[config.mk]
export PLATFORM = asap7
export DESIGN_NAME = bkm_control_step_stimulus
export DESIGN_NICKNAME = d
export VERILOG_FILES = /design/src/rtl/bkm_control_step_stimulus_pkg.sv /design/src/rtl/bkm_control_step_stimulus_lfsr.sv /design/src/rtl/bkm_control_step_stimulus.sv
export SDC_FILE = /design/constraint.sdc
export NUM_CORES = 1
export LEC_CHECK = 0
export ABC_AREA = 0
export BUFFER_PORTS_ARGS = -buffer_cell BUFx2_ASAP7_75t_R
export CAP_MARGIN = 20
export CORE_UTILIZATION = 55
export CORNER = TC
export CTS_CLUSTER_DIAMETER = 5
export DETAILED_ROUTE_END_ITERATION = 8
export PLACE_DENSITY = 0.86
export SKIP_CTS_REPAIR_TIMING = 1
export SLEW_MARGIN = 5
export SYNTH_ARGS = -nofsm -noshare
export SYNTH_HDL_FRONTEND = slang
export SYNTH_SLANG_ARGS = --single-unit
export TNS_END_PERCENT = 50
[constraint.sdc]
# times in ps, capacitances in fF
create_clock -name clk -period 375 [get_ports clk]
set_clock_uncertainty 15 [all_clocks]
set_input_delay 0 -clock clk [delete_from_list [all_inputs] [get_ports clk]]
set_output_delay 0 -clock clk [all_outputs]
set_load 2 [all_outputs]
[src/rtl/bkm_control_step_stimulus_pkg.sv]
// Shared definitions for the bkm_control_step stimulus generator:
// digit codes, FSM state encoding, LFSR tap mask and default seed.
package bkm_control_step_stimulus_pkg;

  // Width of the iteration index tb_n
  localparam int LOG2N = 4;

  // Signed-digit codes driven on tb_d_u_n / tb_d_v_n (2'b10 is never driven)
  localparam logic [1:0] DIG_ZERO = 2'b00;
  localparam logic [1:0] DIG_POS  = 2'b01;
  localparam logic [1:0] DIG_NEG  = 2'b11;

  typedef enum logic [1:0] {
    ST_IDLE  = 2'd0,
    ST_RUN   = 2'd1,
    ST_DRAIN = 2'd2,
    ST_DONE  = 2'd3
  } state_t;

  // Fibonacci taps 64,63,61,60 expressed as a mask on state bits 63,62,60,59
  localparam logic [63:0] LFSR_TAPS    = 64'hD800_0000_0000_0000;
  localparam logic [63:0] DEFAULT_SEED = 64'hACE1_0000_0001;

endpackage

[src/rtl/bkm_control_step_stimulus_lfsr.sv]
// 64-bit Fibonacci LFSR: shifts left, feedback into bit 0.
// load (or srst) restores the seed; enable advances one step.
module bkm_control_step_stimulus_lfsr
  import bkm_control_step_stimulus_pkg::*;
(
  input  logic        clk,
  input  logic        srst,
  input  logic        enable,
  input  logic        load,
  input  logic [63:0] seed,
  output logic [63:0] state
);

  // Seed on reset/load, otherwise one step per enable
  always_ff @(posedge clk) begin
    if (srst || load) begin
      state <= seed;
    end else if (enable) begin
      state <= {state[62:0], ^(state & LFSR_TAPS)};
    end
  end

endmodule

[src/rtl/bkm_control_step_stimulus.sv]
// Stimulus generator for bkm_control_step. Issues one vector per enabled
// cycle while running, delays stim_valid by LAT to form chk_enable, and
// reports done once the last checker enable has fired.
// Optional: define BKM_STIM_CORNERS_EN to prepend four fixed corner vectors.
module bkm_control_step_stimulus
  import bkm_control_step_stimulus_pkg::*;
#(
  parameter int          W       = 64,
  parameter int          LAT     = 1,
  parameter int          NUM_VEC = 1024,
  parameter logic [63:0] SEED    = DEFAULT_SEED
) (
  input  logic             clk,
  input  logic             srst,
  input  logic             enable,
  input  logic             start,
  output logic             tb_mode,
  output logic [1:0]       tb_format,
  output logic [LOG2N-1:0] tb_n,
  output logic [1:0]       tb_d_u_n,
  output logic [1:0]       tb_d_v_n,
  output logic [W-1:0]     tb_u_n,
  output logic [W-1:0]     tb_v_n,
  output logic             stim_valid,
  output logic             chk_enable,
  output logic [31:0]      vec_cnt,
  output logic             busy,
  output logic             done
);

  localparam int               DCW       = (LAT > 1) ? $clog2(LAT) : 1;
  localparam logic [31:0]      NUM_VEC_C = 32'(NUM_VEC);
  localparam logic [LOG2N-1:0] N_LAST    = '1;

  function automatic logic [1:0] dig_map(input logic [1:0] raw);
    return (raw == 2'b10) ? DIG_ZERO : raw;
  endfunction

  function automatic logic [31:0] sat_inc(input logic [31:0] x);
    return (x == '1) ? x : x + 32'd1;
  endfunction

  state_t         state, state_nxt;
  logic [DCW-1:0] drain_cnt;
  logic [63:0]    lfsr;
  logic           issue_first, issue_next, issue, corner;
  logic           lfsr_adv, lfsr_load;
  logic [W-1:0]   vec_u, vec_v;
  logic [1:0]     vec_du, vec_dv;
  logic [LAT-1:0] vld_p;

  // Next state and issue decisions
  always_comb begin
    state_nxt   = state;
    issue_first = 1'b0;
    issue_next  = 1'b0;
    case (state)
      ST_IDLE, ST_DONE: begin
        if (start) begin
          if (NUM_VEC == 0) begin
            state_nxt = ST_DONE;
          end else begin
            state_nxt   = ST_RUN;
            issue_first = 1'b1;
          end
        end
      end
      ST_RUN: begin
        if (vec_cnt >= NUM_VEC_C) state_nxt = ST_DRAIN;
        else                      issue_next = 1'b1;
      end
      ST_DRAIN: begin
        if (drain_cnt == DCW'(LAT - 1)) state_nxt = ST_DONE;
      end
      default: state_nxt = ST_IDLE;
    endcase
  end

  assign issue = issue_first | issue_next;

`ifdef BKM_STIM_CORNERS_EN
  logic [31:0] vidx;
  assign vidx   = issue_first ? 32'd0 : vec_cnt;
  assign corner = (vidx < 32'd4);
`else
  assign corner = 1'b0;
`endif

  // Corner vectors do not consume LFSR states; entering DONE rearms the seed
  assign lfsr_adv  = issue & ~corner;
  assign lfsr_load = (state_nxt == ST_DONE) && (state != ST_DONE);

  bkm_control_step_stimulus_lfsr u_lfsr (
    .clk    (clk),
    .srst   (srst),
    .enable (enable & lfsr_adv),
    .load   (enable & lfsr_load),
    .seed   (SEED),
    .state  (lfsr)
  );

  // Candidate vector for this issue: LFSR slice or fixed corner
  always_comb begin
    vec_u  = lfsr[W-1:0];
    vec_v  = lfsr[63:64-W];
    vec_du = dig_map(lfsr[1:0]);
    vec_dv = dig_map(lfsr[3:2]);
`ifdef BKM_STIM_CORNERS_EN
    if (corner) begin
      case (vidx[1:0])
        2'd0: begin vec_u = '0; vec_v = '0; vec_du = DIG_ZERO; vec_dv = DIG_ZERO; end
        2'd1: begin vec_u = '1; vec_v = '1; vec_du = DIG_POS;  vec_dv = DIG_POS;  end
        2'd2: begin
          vec_u  = W'(1) << (W - 1);
          vec_v  = W'(1) << (W - 1);
          vec_du = DIG_NEG;
          vec_dv = DIG_NEG;
        end
        default: begin vec_u = W'(1); vec_v = '1; vec_du = DIG_POS; vec_dv = DIG_NEG; end
      endcase
    end
`endif
  end

  // State, vector outputs, sweeps, counters and the chk_enable delay pipe
  always_ff @(posedge clk) begin
    if (srst) begin
      state      <= ST_IDLE;
      drain_cnt  <= '0;
      stim_valid <= 1'b0;
      vld_p      <= '0;
      vec_cnt    <= '0;
      tb_u_n     <= '0;
      tb_v_n     <= '0;
      tb_d_u_n   <= DIG_ZERO;
      tb_d_v_n   <= DIG_ZERO;
      tb_n       <= '0;
      tb_format  <= '0;
      tb_mode    <= 1'b0;
    end else if (enable) begin
      state      <= state_nxt;
      drain_cnt  <= (state == ST_DRAIN) ? drain_cnt + DCW'(1) : '0;
      stim_valid <= issue;
      vld_p      <= (vld_p << 1) | LAT'(stim_valid);
      if ((state == ST_IDLE || state == ST_DONE) && start) begin
        vec_cnt <= (NUM_VEC == 0) ? 32'd0 : 32'd1;
      end else if (issue_next) begin
        vec_cnt <= sat_inc(vec_cnt);
      end
      if (issue) begin
        tb_u_n   <= vec_u;
        tb_v_n   <= vec_v;
        tb_d_u_n <= vec_du;
        tb_d_v_n <= vec_dv;
      end
      if (issue_first) begin
        tb_n      <= '0;
        tb_format <= '0;
        tb_mode   <= 1'b0;
      end else if (issue_next) begin
        tb_n <= tb_n + LOG2N'(1);
        if (tb_n == N_LAST) begin
          tb_format <= tb_format + 2'd1;
          if (tb_format == 2'd3) tb_mode <= ~tb_mode;
        end
      end
    end
  end

  assign chk_enable = vld_p[LAT-1];
  assign busy       = (state == ST_RUN) || (state == ST_DRAIN);
  assign done       = (state == ST_DONE);

endmodule

# Word level (Yosys, flattened, before mapping)

Cells that the tools add are included.

Input port bits: 4
Output and inout bits: 175
Logic and storage cells: 72
Register bits: 176

Bitwise logic cells: 4
$lt $le $gt $ge: 1
Equal/unequal tests: 11
Add/subtract/negate cells: 4
Reduce and logical (&&, ||, !) cells: 17
Multiplexer cells: 23

Operators with widths:

| cell                                                                | number |
|---|---|
| two-way mux 32 bit                                                  | 3 |
| XOR reduction 64 bit                                                | 1 |
| adder 32 x 1 -> 32 bit, second input constant                       | 1 |
| == test 32 bit, second input constant                               | 1 |
| greater-or-equal comparator 32 x 11 -> 1 bit, second input constant | 1 |
| two-way mux 2 bit                                                   | 8 |
| == test 2 bit, second input constant                                | 6 |
| two-way mux 1 bit                                                   | 9 |
| two-way mux 4 bit                                                   | 2 |
| nonzero test 2 bit                                                  | 4 |
| case mux 2 bit (3 select lines)                                     | 1 |
| AND reduction 3 bit                                                 | 2 |
| adder 4 x 1 -> 4 bit, second input constant                         | 1 |
| == test 4 bit, second input constant                                | 1 |
| inequality test 2 bit, second input constant                        | 2 |
| AND reduction 2 bit                                                 | 2 |
| AND reduction 4 bit                                                 | 1 |
| logical OR 1 bit                                                    | 3 |
| adder 2 x 1 -> 2 bit, second input constant                         | 1 |
| bitwise AND 1 bit                                                   | 2 |
| == test 2 x 1 -> 1 bit, second input constant                       | 1 |
| logical AND 1 bit                                                   | 2 |
| zero test 2 bit                                                     | 1 |
| OR reduction 2 bit                                                  | 1 |
| 3 further kinds                                                     | 3 |

# Longest topological paths before layout

Gate-level depths: netlist of run 1.

Depth after elaboration: 7
Mapped depth: 8
Depth with buffers taken out: 6

# Hierarchy

Synthesis of run 1 repeated with hierarchy kept, for this count alone.

Cells, all modules: 941
Area, all modules: 116.698 um^2

Modules (own cells, without submodules):

| module                         | times used | cells each | seq. area each (um^2) | area each (um^2) |
|---|---|---|---|---|
| bkm_control_step_stimulus      | 1          | 587        | 32.076                | 71.282 |
| bkm_control_step_stimulus_lfsr | 1          | 354        | 18.662                | 45.417 |

# Least setup slack after synthesis of run 1

No wires, ideal clock.

Path type: register -> register
Start: reg vec_cnt[2]
End: reg vec_cnt[25]
Required time: 338.4 ps
Setup slack: 18.7 ps
Clock period less this slack: 356.3 ps
Stages on the path, launching flop included: 7
Path buffers: 0
Data arrival time: 319.7 ps
Library setup time: 21.6 ps
Path through: DFFHQNx1 -> OR4x1 -> OR4x1 -> OR4x1 -> OR5x1 -> OR5x1 -> AOI21x1

Cells in the longest elaborated chain, start to end: 5
Elaborated cells between the ends (all ways): 11
Classes of those cells: add/sub (1); order compare (1); eq/ne (2); mux (5); reduce/logical (2)

Ends and longest elaborated chain:

| element                                      | RTL line                         | text |
|---|---|---|
| start, declared                              | bkm_control_step_stimulus.sv:26  | `output logic [31:0] vec_cnt,` |
| start signal, assigned                       | bkm_control_step_stimulus.sv:146 | `vec_cnt <= (NUM_VEC == 0) ? 32'd0 : 32'd1;` |
| start signal, assigned                       | bkm_control_step_stimulus.sv:148 | `vec_cnt <= sat_inc(vec_cnt);` |
| greater-or-equal comparator 32 x 11 -> 1 bit | bkm_control_step_stimulus.sv:69  | `if (vec_cnt >= NUM_VEC_C) state_nxt = ST_DRAIN;` |
| two-way mux 1 bit                            | bkm_control_step_stimulus.sv:69  |  |
| two-way mux 1 bit                            | bkm_control_step_stimulus.sv:57  | `case (state)` |
| nonzero test 2 bit (no line)                 | n/a                              |  |
| AND reduction 3 bit (no line)                | n/a                              |  |

Parallel ways exist; a longest one is shown, timed or not. The select of a mux whose other input is x is not followed.
A chain may end at the register's enable or synchronous reset.

# Worst setup path in the final report of run 1

Start: reg state[1]
End: reg tb_v_n[42]

Cells in the longest elaborated chain, start to end: 5
Elaborated cells between the ends (all ways): 8
Classes of those cells: eq/ne (2); mux (2); bitwise (1); reduce/logical (3)

Ends and longest elaborated chain:

| element                                                 | RTL line                         | text |
|---|---|---|
| start, declared                                         | bkm_control_step_stimulus.sv:43  | `state_t state, state_nxt;` |
| start signal, assigned                                  | bkm_control_step_stimulus.sv:141 | `state <= state_nxt;` |
| == test 2 bit / zero test 2 bit (equally long branches) | bkm_control_step_stimulus.sv:57  |  |
| OR reduction 2 bit                                      | bkm_control_step_stimulus.sv:57  |  |
| two-way mux 1 bit                                       | bkm_control_step_stimulus.sv:57  |  |
| bitwise OR 1 bit (*)                                    | bkm_control_step_stimulus.sv:79  | `assign issue = issue_first \| issue_next;` |
| AND reduction 2 bit (no line) (*)                       | n/a                              |  |
| end signal, assigned                                    | bkm_control_step_stimulus.sv:152 | `tb_v_n <= vec_v;` |
| end, declared                                           | bkm_control_step_stimulus.sv:23  | `output logic [W-1:0] tb_v_n,` |

Mark *: on every way between the ends. The rest lies on a longest branch, timed or not.

==> out/metrics.cfg, run 1 <==
[worst_hold_path]
min_delay_path_depth=7
hold_class=in -> reg

[grt]
first_global_vias=6229
grt_pass1_wl_um=2910
track_usage=0.0888
grt_overflow=0
grt_max_degree=48

[synthesis]
seq_area_frac_synth=0.486
synthCells=798
synth.avg_cell_area_sq_um=0.131
ys_seq_elements=174
synth_top_area_frac=0.486
ys_warn_count=1
synth_area_leaders=DFFHQNx1 49%, OA211x2 8.2%, BUFx2 7.5%
syn_area_sq_um=104
synth_nets=802
synth_top_cell_by_area=DFFHQNx1
ys_types=25

[layout]
drive_above_1_share=0.414
synthToLayoutAreaGrowth_pct=16.0
num_antenna_cells=0
final_nets=927

[sta]
setup_viol=0
setup_tns_ps=0
slew_headroom=0.560
worst_pin_slew_ps=141
drv_slew=0
fmax_mhz=2780
worst_slack_ps=15.2
fin_crit_ps=360
timing.final.crit_share=0.959
rsz0062_at_grt=no
hold_viol=0

[die]
chipWidth_um=15.8
dieArea_sq_um=249
core_sq_um=185
io_pins=179
die_y_um=15.8
num_rows=50
initial_core_util=0.563

[drt]
drt_iter0_drc=208
wl_per_cell_um=1.76
via_count=6826
drc=0
viasPerCell=6.60
totalWireLength_um=1830
ant_nets=0
m2_length_um=708
dr_wl_m3_um=839
wl_m4_um=194
first_pass_iters=4

[placement]
dpl_worst_slack_ps=24.9
dpl.hpwl_um=1310
port-buffer-count=178
globalplace.congestion=0.535

[clock_network]
clk_pin_slew_ps=17
cts.sinks=174
cts_tree=done
cts_buffers=17
clockRootBuffer=BUFx4
clock_latency_ps=84
clockBufferDepth=2
htree_levels=4

[pwr]
power_density_nw_per_um2=10900
p_clk_frac=0.347
switchingPower_uw=353
p_sw_frac=0.267
p_leak_uw=0.113
max-vdd-ir-drop_mv=3.80
power.share.sequential=0.482
p_comb_frac=0.171
total_power_uw=1330
p_int_uw=972

[setup_path]
ff2ff_path_depth=8
endpoint_kind=flip-flop
cp-start-kind=flip-flop
path_class=reg -> reg
cp_max_fo=29
rrSetupSlack_ps=15
crit_arrival_ps=421
cp.required_ps=436

[job]
maxCapViolCount=0

[status]
status=completed

[stage by stage]
stage	util	instances	hold WS, ps	cell area, sq um
4_1_cts	0.647	1018	-75.3	120
5_1_grt	0.654	1035	8.17	121
3_3_place_gp	0.619	987	13.9	115
2_1_floorplan	-	798	7.43	104
3_5_place_dp	0.619	987	14.5	115
6_report	0.654	1035	12.3	121
[registers in the layout (all words and copies together) (netlist names)]
signal and cells:
chk_enable 1, drain_cnt 1, state 2, stim_valid 1, tb_d_u_n 2, tb_d_v_n 2, tb_format 2, tb_mode 1
tb_n 4, tb_v_n 62, u_lfsr.state 64, vec_cnt 32
[cell families (layout without fill, tap and decap cells)]
group                     after synthesis  count (layout)  synth area share
DFF                                   174             174             0.486
xor gates and xnor gates                6               6           0.00923
buffers and inverters                 226             363             0.127
and+or+nand+nor                       200             200             0.173
AOI/OAI and AO/OA                     192             192             0.204
[Yosys cell counts, drive strengths merged]
library cell and count:
DFFHQN 174, BUF 113, INV 113, NAND2 83
OA211 73, AOI21 64, AND2 44, AO21 38
NOR2 25, OR4 12, OR3 9, OA21 8
AND4 7, OAI21 7, AND3 6, OR2 5
OR5 5, XNOR2 5, AND5 3, AOI211 1
NAND3 1, OAI22 1, XOR2 1
[final cells by class]
type / instances / area (sq um)
Clock buffer: 24 / 4.59
Fill cell: 964 / 64.1
Inverter: 113 / 4.96
Timing Repair Buffer: 219 / 17.0
Multi-Input combinational cell: 398 / 40.3
Tap cell: 100 / 2.92
Sequential cell: 174 / 50.7
Clock inverter: 7 / 0.583
[power groups by stage]
stage | Sequential, uW | Combinational, uW | Clock (uW)
global placement | 656 | 223 | 0
finish | 638 | 227 | 460
detailed placement | 656 | 226 | 0
floorplan | 654 | 183 | 0
global route | 640 | 239 | 482
CTS | 639 | 227 | 464
[per-layer routing]
metal / GRT usage / share of wire
M3: 0.169 / 0.46
M6: 0 / 0
M2: 0.200 / 0.39
M5: 0.0312 / 0.046
M4: 0.0370 / 0.11
M7: 0 / 0
[final timing paths]
kind                                       from                            end
hold reg to reg   u_lfsr.state[56]$_SDFFE_PP0P_  u_lfsr.state[57]$_SDFFE_PP0P_
hold / removal                             srst       tb_d_u_n[1]$_SDFFE_PP0P_
setup reg to reg          state[1]$_SDFFE_PP0P_        tb_v_n[42]$_SDFFE_PP0P_
setup / recovery          state[1]$_SDFFE_PP0P_        tb_v_n[42]$_SDFFE_PP0P_
[placed cells by master (no fill, tap or decap), types with 6 or more instances in the layout]
cell and instances:
AND2x2 44, AND3x1 6, AND4x1 7, AO21x1 38, AOI21x1 64, BUFx10 18
BUFx2 197, BUFx3 13, BUFx6f 11, DFFHQNx1 174, INVx1 112, NAND2x1 83
NOR2x1 25, OA211x2 73, OA21x2 8, OAI21x1 7, OR3x1 9, OR4x1 12
[critical path, cell delays in order, from the launching register on]
cell and delay (ps):
DFFHQNx1 72, INVx1 23, OR3x1 39, OR4x1 49
NAND2x1 26, BUFx6f 30, BUFx6f 37, NAND2x1 16
OA211x2 38
No activity file was read; power rests on OpenSTA's default activity.
==> inputs of run 2 (changes only) <==
--- a/config.mk
+++ b/config.mk
@@ -13,6 +13,7 @@
 export CTS_CLUSTER_DIAMETER = 5
 export DETAILED_ROUTE_END_ITERATION = 8
 export PLACE_DENSITY = 0.86
+export RECOVER_POWER = 100
 export SKIP_CTS_REPAIR_TIMING = 1
 export SLEW_MARGIN = 5
 export SYNTH_ARGS = -nofsm -noshare
==> out/metrics.cfg, run 2 (synthesis results as in run 1) <==
[placement]
dpl_worst_slack_ps=24.9
dpl.hpwl_um=1310
globalplace.congestion=0.535
port-buffer-count=178

[layout]
largestRegisters=u_lfsr.state x64, tb_v_n x62, vec_cnt x32
mostFrequentLayoutCell=BUFx2
seqCellArea_sq_um=50.7
synthToLayoutAreaGrowth_pct=15.9
multi_input_area_sq_um=40.3
fill_cells=969
num_antenna_cells=0
final_nets=927
drive_above_1_share=0.413
layout_common_cells=206 x BUFx2, 174 x DFFHQNx1, 113 x INVx1, 83 x NAND2x1, 73 x OA211x2
largest_reg_flops=64
largest_register=u_lfsr.state

[drt]
top_layer=M5
drt_iter0_drc=193
viasPerCell=6.58
wl_per_cell_um=1.76
m2_length_um=707
drc=0
wl_m4_um=196
ant_nets=0
totalWireLength_um=1820
first_pass_iters=4
via_count=6813
dr_wl_m3_um=833

[sta]
worst_pin_slew_ps=277
fin_crit_ps=362
drv_slew=0
setup_viol=0
rsz0062_at_grt=no
fmax_mhz=2760
slew_headroom=0.134
timing.final.crit_share=0.965
setup_tns_ps=0
worst_slack_ps=13.0
hold_viol=0

[die]
io_pins=179
initial_core_util=0.563
num_rows=50
dieArea_sq_um=249
chipWidth_um=15.8
core_sq_um=185
die_y_um=15.8

[grt]
grt_pass1_wl_um=2910
grt_max_degree=48
grt_overflow=0
track_usage=0.0888
first_global_vias=6229

[pwr]
p_comb_frac=0.171
p_leak_uw=0.112
max-vdd-ir-drop_mv=3.80
total_power_uw=1320
power_density_nw_per_um2=11000
power.share.sequential=0.482
p_clk_frac=0.347
p_int_uw=971
p_sw_frac=0.267
switchingPower_uw=353

[clock_network]
clockBufferDepth=2
clockRootBuffer=BUFx4
htree_levels=4
cts_tree=done
clock_latency_ps=84
clk_pin_slew_ps=17
cts.sinks=174
cts_buffers=17

[status]
status=completed

[setup_path]
endpoint_kind=flip-flop
path_class=reg -> reg
ff2ff_path_depth=8
crit_arrival_ps=421
cp_max_fo=29
cp.required_ps=434
cp-start-kind=flip-flop

[worst_hold_path]
min_delay_path_depth=7
hold_class=in -> reg

[job]
maxCapViolCount=0

-- run 2: cell types whose count changed in the layout (fill, tap and decap cells not counted) --
cell / previous run / this run
BUFx3: 13 / 5
INVx1: 112 / 113
BUFx6f: 11 / 10
INVx2: 1 / 0
BUFx2: 197 / 206
-- run 2: power by group through the flow --
stage,clock network (uW),logic (uW),registers (uW)
floorplan,0,183,654
global placement,0,223,656
detailed placement,0,226,656
CTS,464,227,639
global route,482,239,640
finish,460,226,638
-- run 2: layout make-up --
type	instances	share of cell area
Multi-Input combinational cell	398	0.333
Clock inverter	7	0.00483
Inverter	113	0.0409
Timing Repair Buffer	219	0.139
Tap cell	100	0.0241
Clock buffer	24	0.0380
Sequential cell	174	0.420
-- run 2: stage by stage --
| step | hold slack, ps | instances | util | area [sq um] |
|---|---|---|---|---|
| 2_1_floorplan | 7.43 | 798 | - | 104 |
| 3_3_place_gp | 13.9 | 987 | 0.619 | 115 |
| 3_5_place_dp | 14.5 | 987 | 0.619 | 115 |
| 4_1_cts | -75.3 | 1018 | 0.647 | 120 |
| 5_1_grt | 6.67 | 1035 | 0.653 | 121 |
| 6_report | 10.1 | 1035 | 0.653 | 121 |
-- run 2: metal layers --
layer	global-route usage	vias to the layer above
M7	0	-
M6	0	0
M5	0.0312	0
M4	0.0370	103
M3	0.169	379
M2	0.200	3558
M1	-	2773
-- run 2: worst max-delay path, stage by stage, from the launching register on --
cell,delay (ps)
DFFHQNx1,72
INVx1,23
OR3x1,39
OR4x1,48
NAND2x1,25
BUFx6f,31
BUFx6f,36
NAND2x1,16
OA211x2,38
-- run 2: final timing paths --
| path | end | slack, ps | startpoint |
|---|---|---|---|
| worst max-delay path | tb_v_n[42]$_SDFFE_PP0P_ | 13 | state[1]$_SDFFE_PP0P_ |
| worst min-delay path | tb_d_u_n[1]$_SDFFE_PP0P_ | 10 | srst |
| worst max register to register | tb_v_n[42]$_SDFFE_PP0P_ | 13 | state[1]$_SDFFE_PP0P_ |
| worst min register to register | u_lfsr.state[57]$_SDFFE_PP0P_ | 41 | u_lfsr.state[56]$_SDFFE_PP0P_ |
==> inputs of run 3 (changes only) <==
--- a/config.mk
+++ b/config.mk
@@ -14,7 +14,6 @@
 export DETAILED_ROUTE_END_ITERATION = 8
 export PLACE_DENSITY = 0.86
 export RECOVER_POWER = 100
-export SKIP_CTS_REPAIR_TIMING = 1
 export SLEW_MARGIN = 5
 export SYNTH_ARGS = -nofsm -noshare
 export SYNTH_HDL_FRONTEND = slang
==> constraint.sdc (replaced) <==
# times in ps, capacitances in fF
create_clock -name clk -period 375 [get_ports clk]
set_clock_uncertainty 15 [all_clocks]
set_input_delay 56.25 -clock clk [delete_from_list [all_inputs] [get_ports clk]]
set_output_delay 56.25 -clock clk [all_outputs]
set_load 2 [all_outputs]
==> out/metrics.cfg, run 3 (synthesis results as in run 1) <==
[status]
status=completed

[grt]
first_global_vias=6285
grt_overflow=0
grt_max_degree=109
grt_pass1_wl_um=2900
track_usage=0.0878

[pwr]
power.share.sequential=0.478
p_comb_frac=0.167
p_leak_uw=0.111
total_power_uw=1340
p_int_uw=973
switchingPower_uw=363
p_sw_frac=0.272
power_density_nw_per_um2=11200
max-vdd-ir-drop_mv=4.42
p_clk_frac=0.355

[die]
num_rows=50
dieArea_sq_um=249
initial_core_util=0.563
core_sq_um=185
chipWidth_um=15.8
io_pins=179
die_y_um=15.8

[clock_network]
clock_latency_ps=84
cts_buffers=17
cts.sinks=174
clockBufferDepth=2
cts_tree=done
clockRootBuffer=BUFx4
htree_levels=4
clk_pin_slew_ps=17

[layout]
mostFrequentLayoutCell=BUFx2
synthToLayoutAreaGrowth_pct=14.8
drive_above_1_share=0.405
num_antenna_cells=0
largest_register=u_lfsr.state
largest_reg_flops=64
final_nets=903
final_cell_count_no_fill=1011
layout_common_cells=187 x BUFx2, 174 x DFFHQNx1, 113 x INVx1, 76 x NAND2x1, 73 x OA211x2
largestRegisters=u_lfsr.state x64, tb_v_n x62, vec_cnt x32

[worst_hold_path]
hold_class=in -> reg

[sta]
timing.final.crit_share=0.985
fmax_mhz=2710
setup_viol=0
drv_slew=0
worst_slack_ps=5.68
setup_tns_ps=0
worst_pin_slew_ps=205
fin_crit_ps=369
slew_headroom=0.359
hold_ws_ps=14.1
hold_viol=0

[setup_path]
crit_top_cell=NAND2x1
path_class=reg -> reg
crit_arrival_ps=431
cp_slowest_cell=DFFHQNx1
cp_max_fo=108
endpoint_kind=flip-flop
cp-start-kind=flip-flop
worstPathCellList=INVx1 -> OR3x1 -> OR4x1 -> NAND2x1 -> BUFx24 -> NAND2x1 -> OA211x2
cp.required_ps=436
rrSetupSlack_ps=6
cpPeakStageDelay_ps=69

[placement]
dpl.hpwl_um=1240
dpl_worst_slack_ps=18.6
port-buffer-count=178
dp_cells=976
globalplace.congestion=0.526

[drt]
via_count=6740
first_pass_iters=4
totalWireLength_um=1790
viasPerCell=6.67
drt_iter0_drc=138
ant_nets=0
drc=0
wl_per_cell_um=1.77

[job]
maxCapViolCount=0

## run 3: cell count changes in the layout (fill, tap and decap cells not counted), sizes merged
cell / previous run / this run
INV: 120 / 122
BUF: 243 / 217
## run 3: path summary, 6_finish.rpt
kind | endpoint | depth (start not counted) | from
min | state[1]$_SDFFE_PP0P_ | 4 | start
max | tb_v_n[32]$_SDFFE_PP0P_ | 7 | state[1]$_SDFFE_PP0P_
max reg2reg | tb_v_n[32]$_SDFFE_PP0P_ | 7 | state[1]$_SDFFE_PP0P_
min reg2reg | u_lfsr.state[53]$_SDFFE_PP0P_ | 1 | u_lfsr.state[52]$_SDFFE_PP0P_
## run 3: metrics by stage
| stage | area, sq um | utilization |
|---|---|---|
| 2_1_floorplan | 104 | - |
| 6_report | 120 | 0.647 |
| 3_3_place_gp | 114 | 0.614 |
| 3_5_place_dp | 114 | 0.614 |
| 5_1_grt | 120 | 0.647 |
| 4_1_cts | 119 | 0.644 |
## run 3: metal layers
| layer | track usage | vias to the layer above | wire length, um |
|---|---|---|---|
| M7 | 0 | - | 0 |
| M6 | 0 | 0 | 0 |
| M5 | 0.0292 | 0 | 77 |
| M4 | 0.0340 | 98 | 174 |
| M3 | 0.167 | 361 | 833 |
| M2 | 0.200 | 3556 | 708 |
| M1 | - | 2725 | - |
## run 3: cell type report
type	instances	area, sq um
clock buffer	22	4.49
clock inverter	9	0.875
fill	918	65.4
inverter	113	4.94
multi-input combinational	398	40.7
sequential	174	50.7
tap	100	2.92
timing repair buffer	195	15.0
## run 3: what timing repair did
action | in CTS | in global routing
gates resized for setup | 0 | 7
hold buffers | 2 | 0
hold endpoints to repair | 3 | 0
setup buffers | 0 | 2
setup endpoints to repair | 0 | 66
## run 3: worst max-delay path, delay by kind of cell, from the launching register on
family	cells	cell delay (ps)
and+or+nand+nor	4	136
AOI/OAI and AO/OA	1	41
buffers and inverters	2	65
DFF	1	69
## run 3: power by group through the flow
stage / Sequential, uW / Combinational [uW] / Clock (uW)
floorplan: 654 / 183 / 0
global placement: 656 / 220 / 0
detailed placement: 656 / 222 / 0
CTS: 639 / 223 / 479
global route: 640 / 236 / 494
finish: 638 / 223 / 474
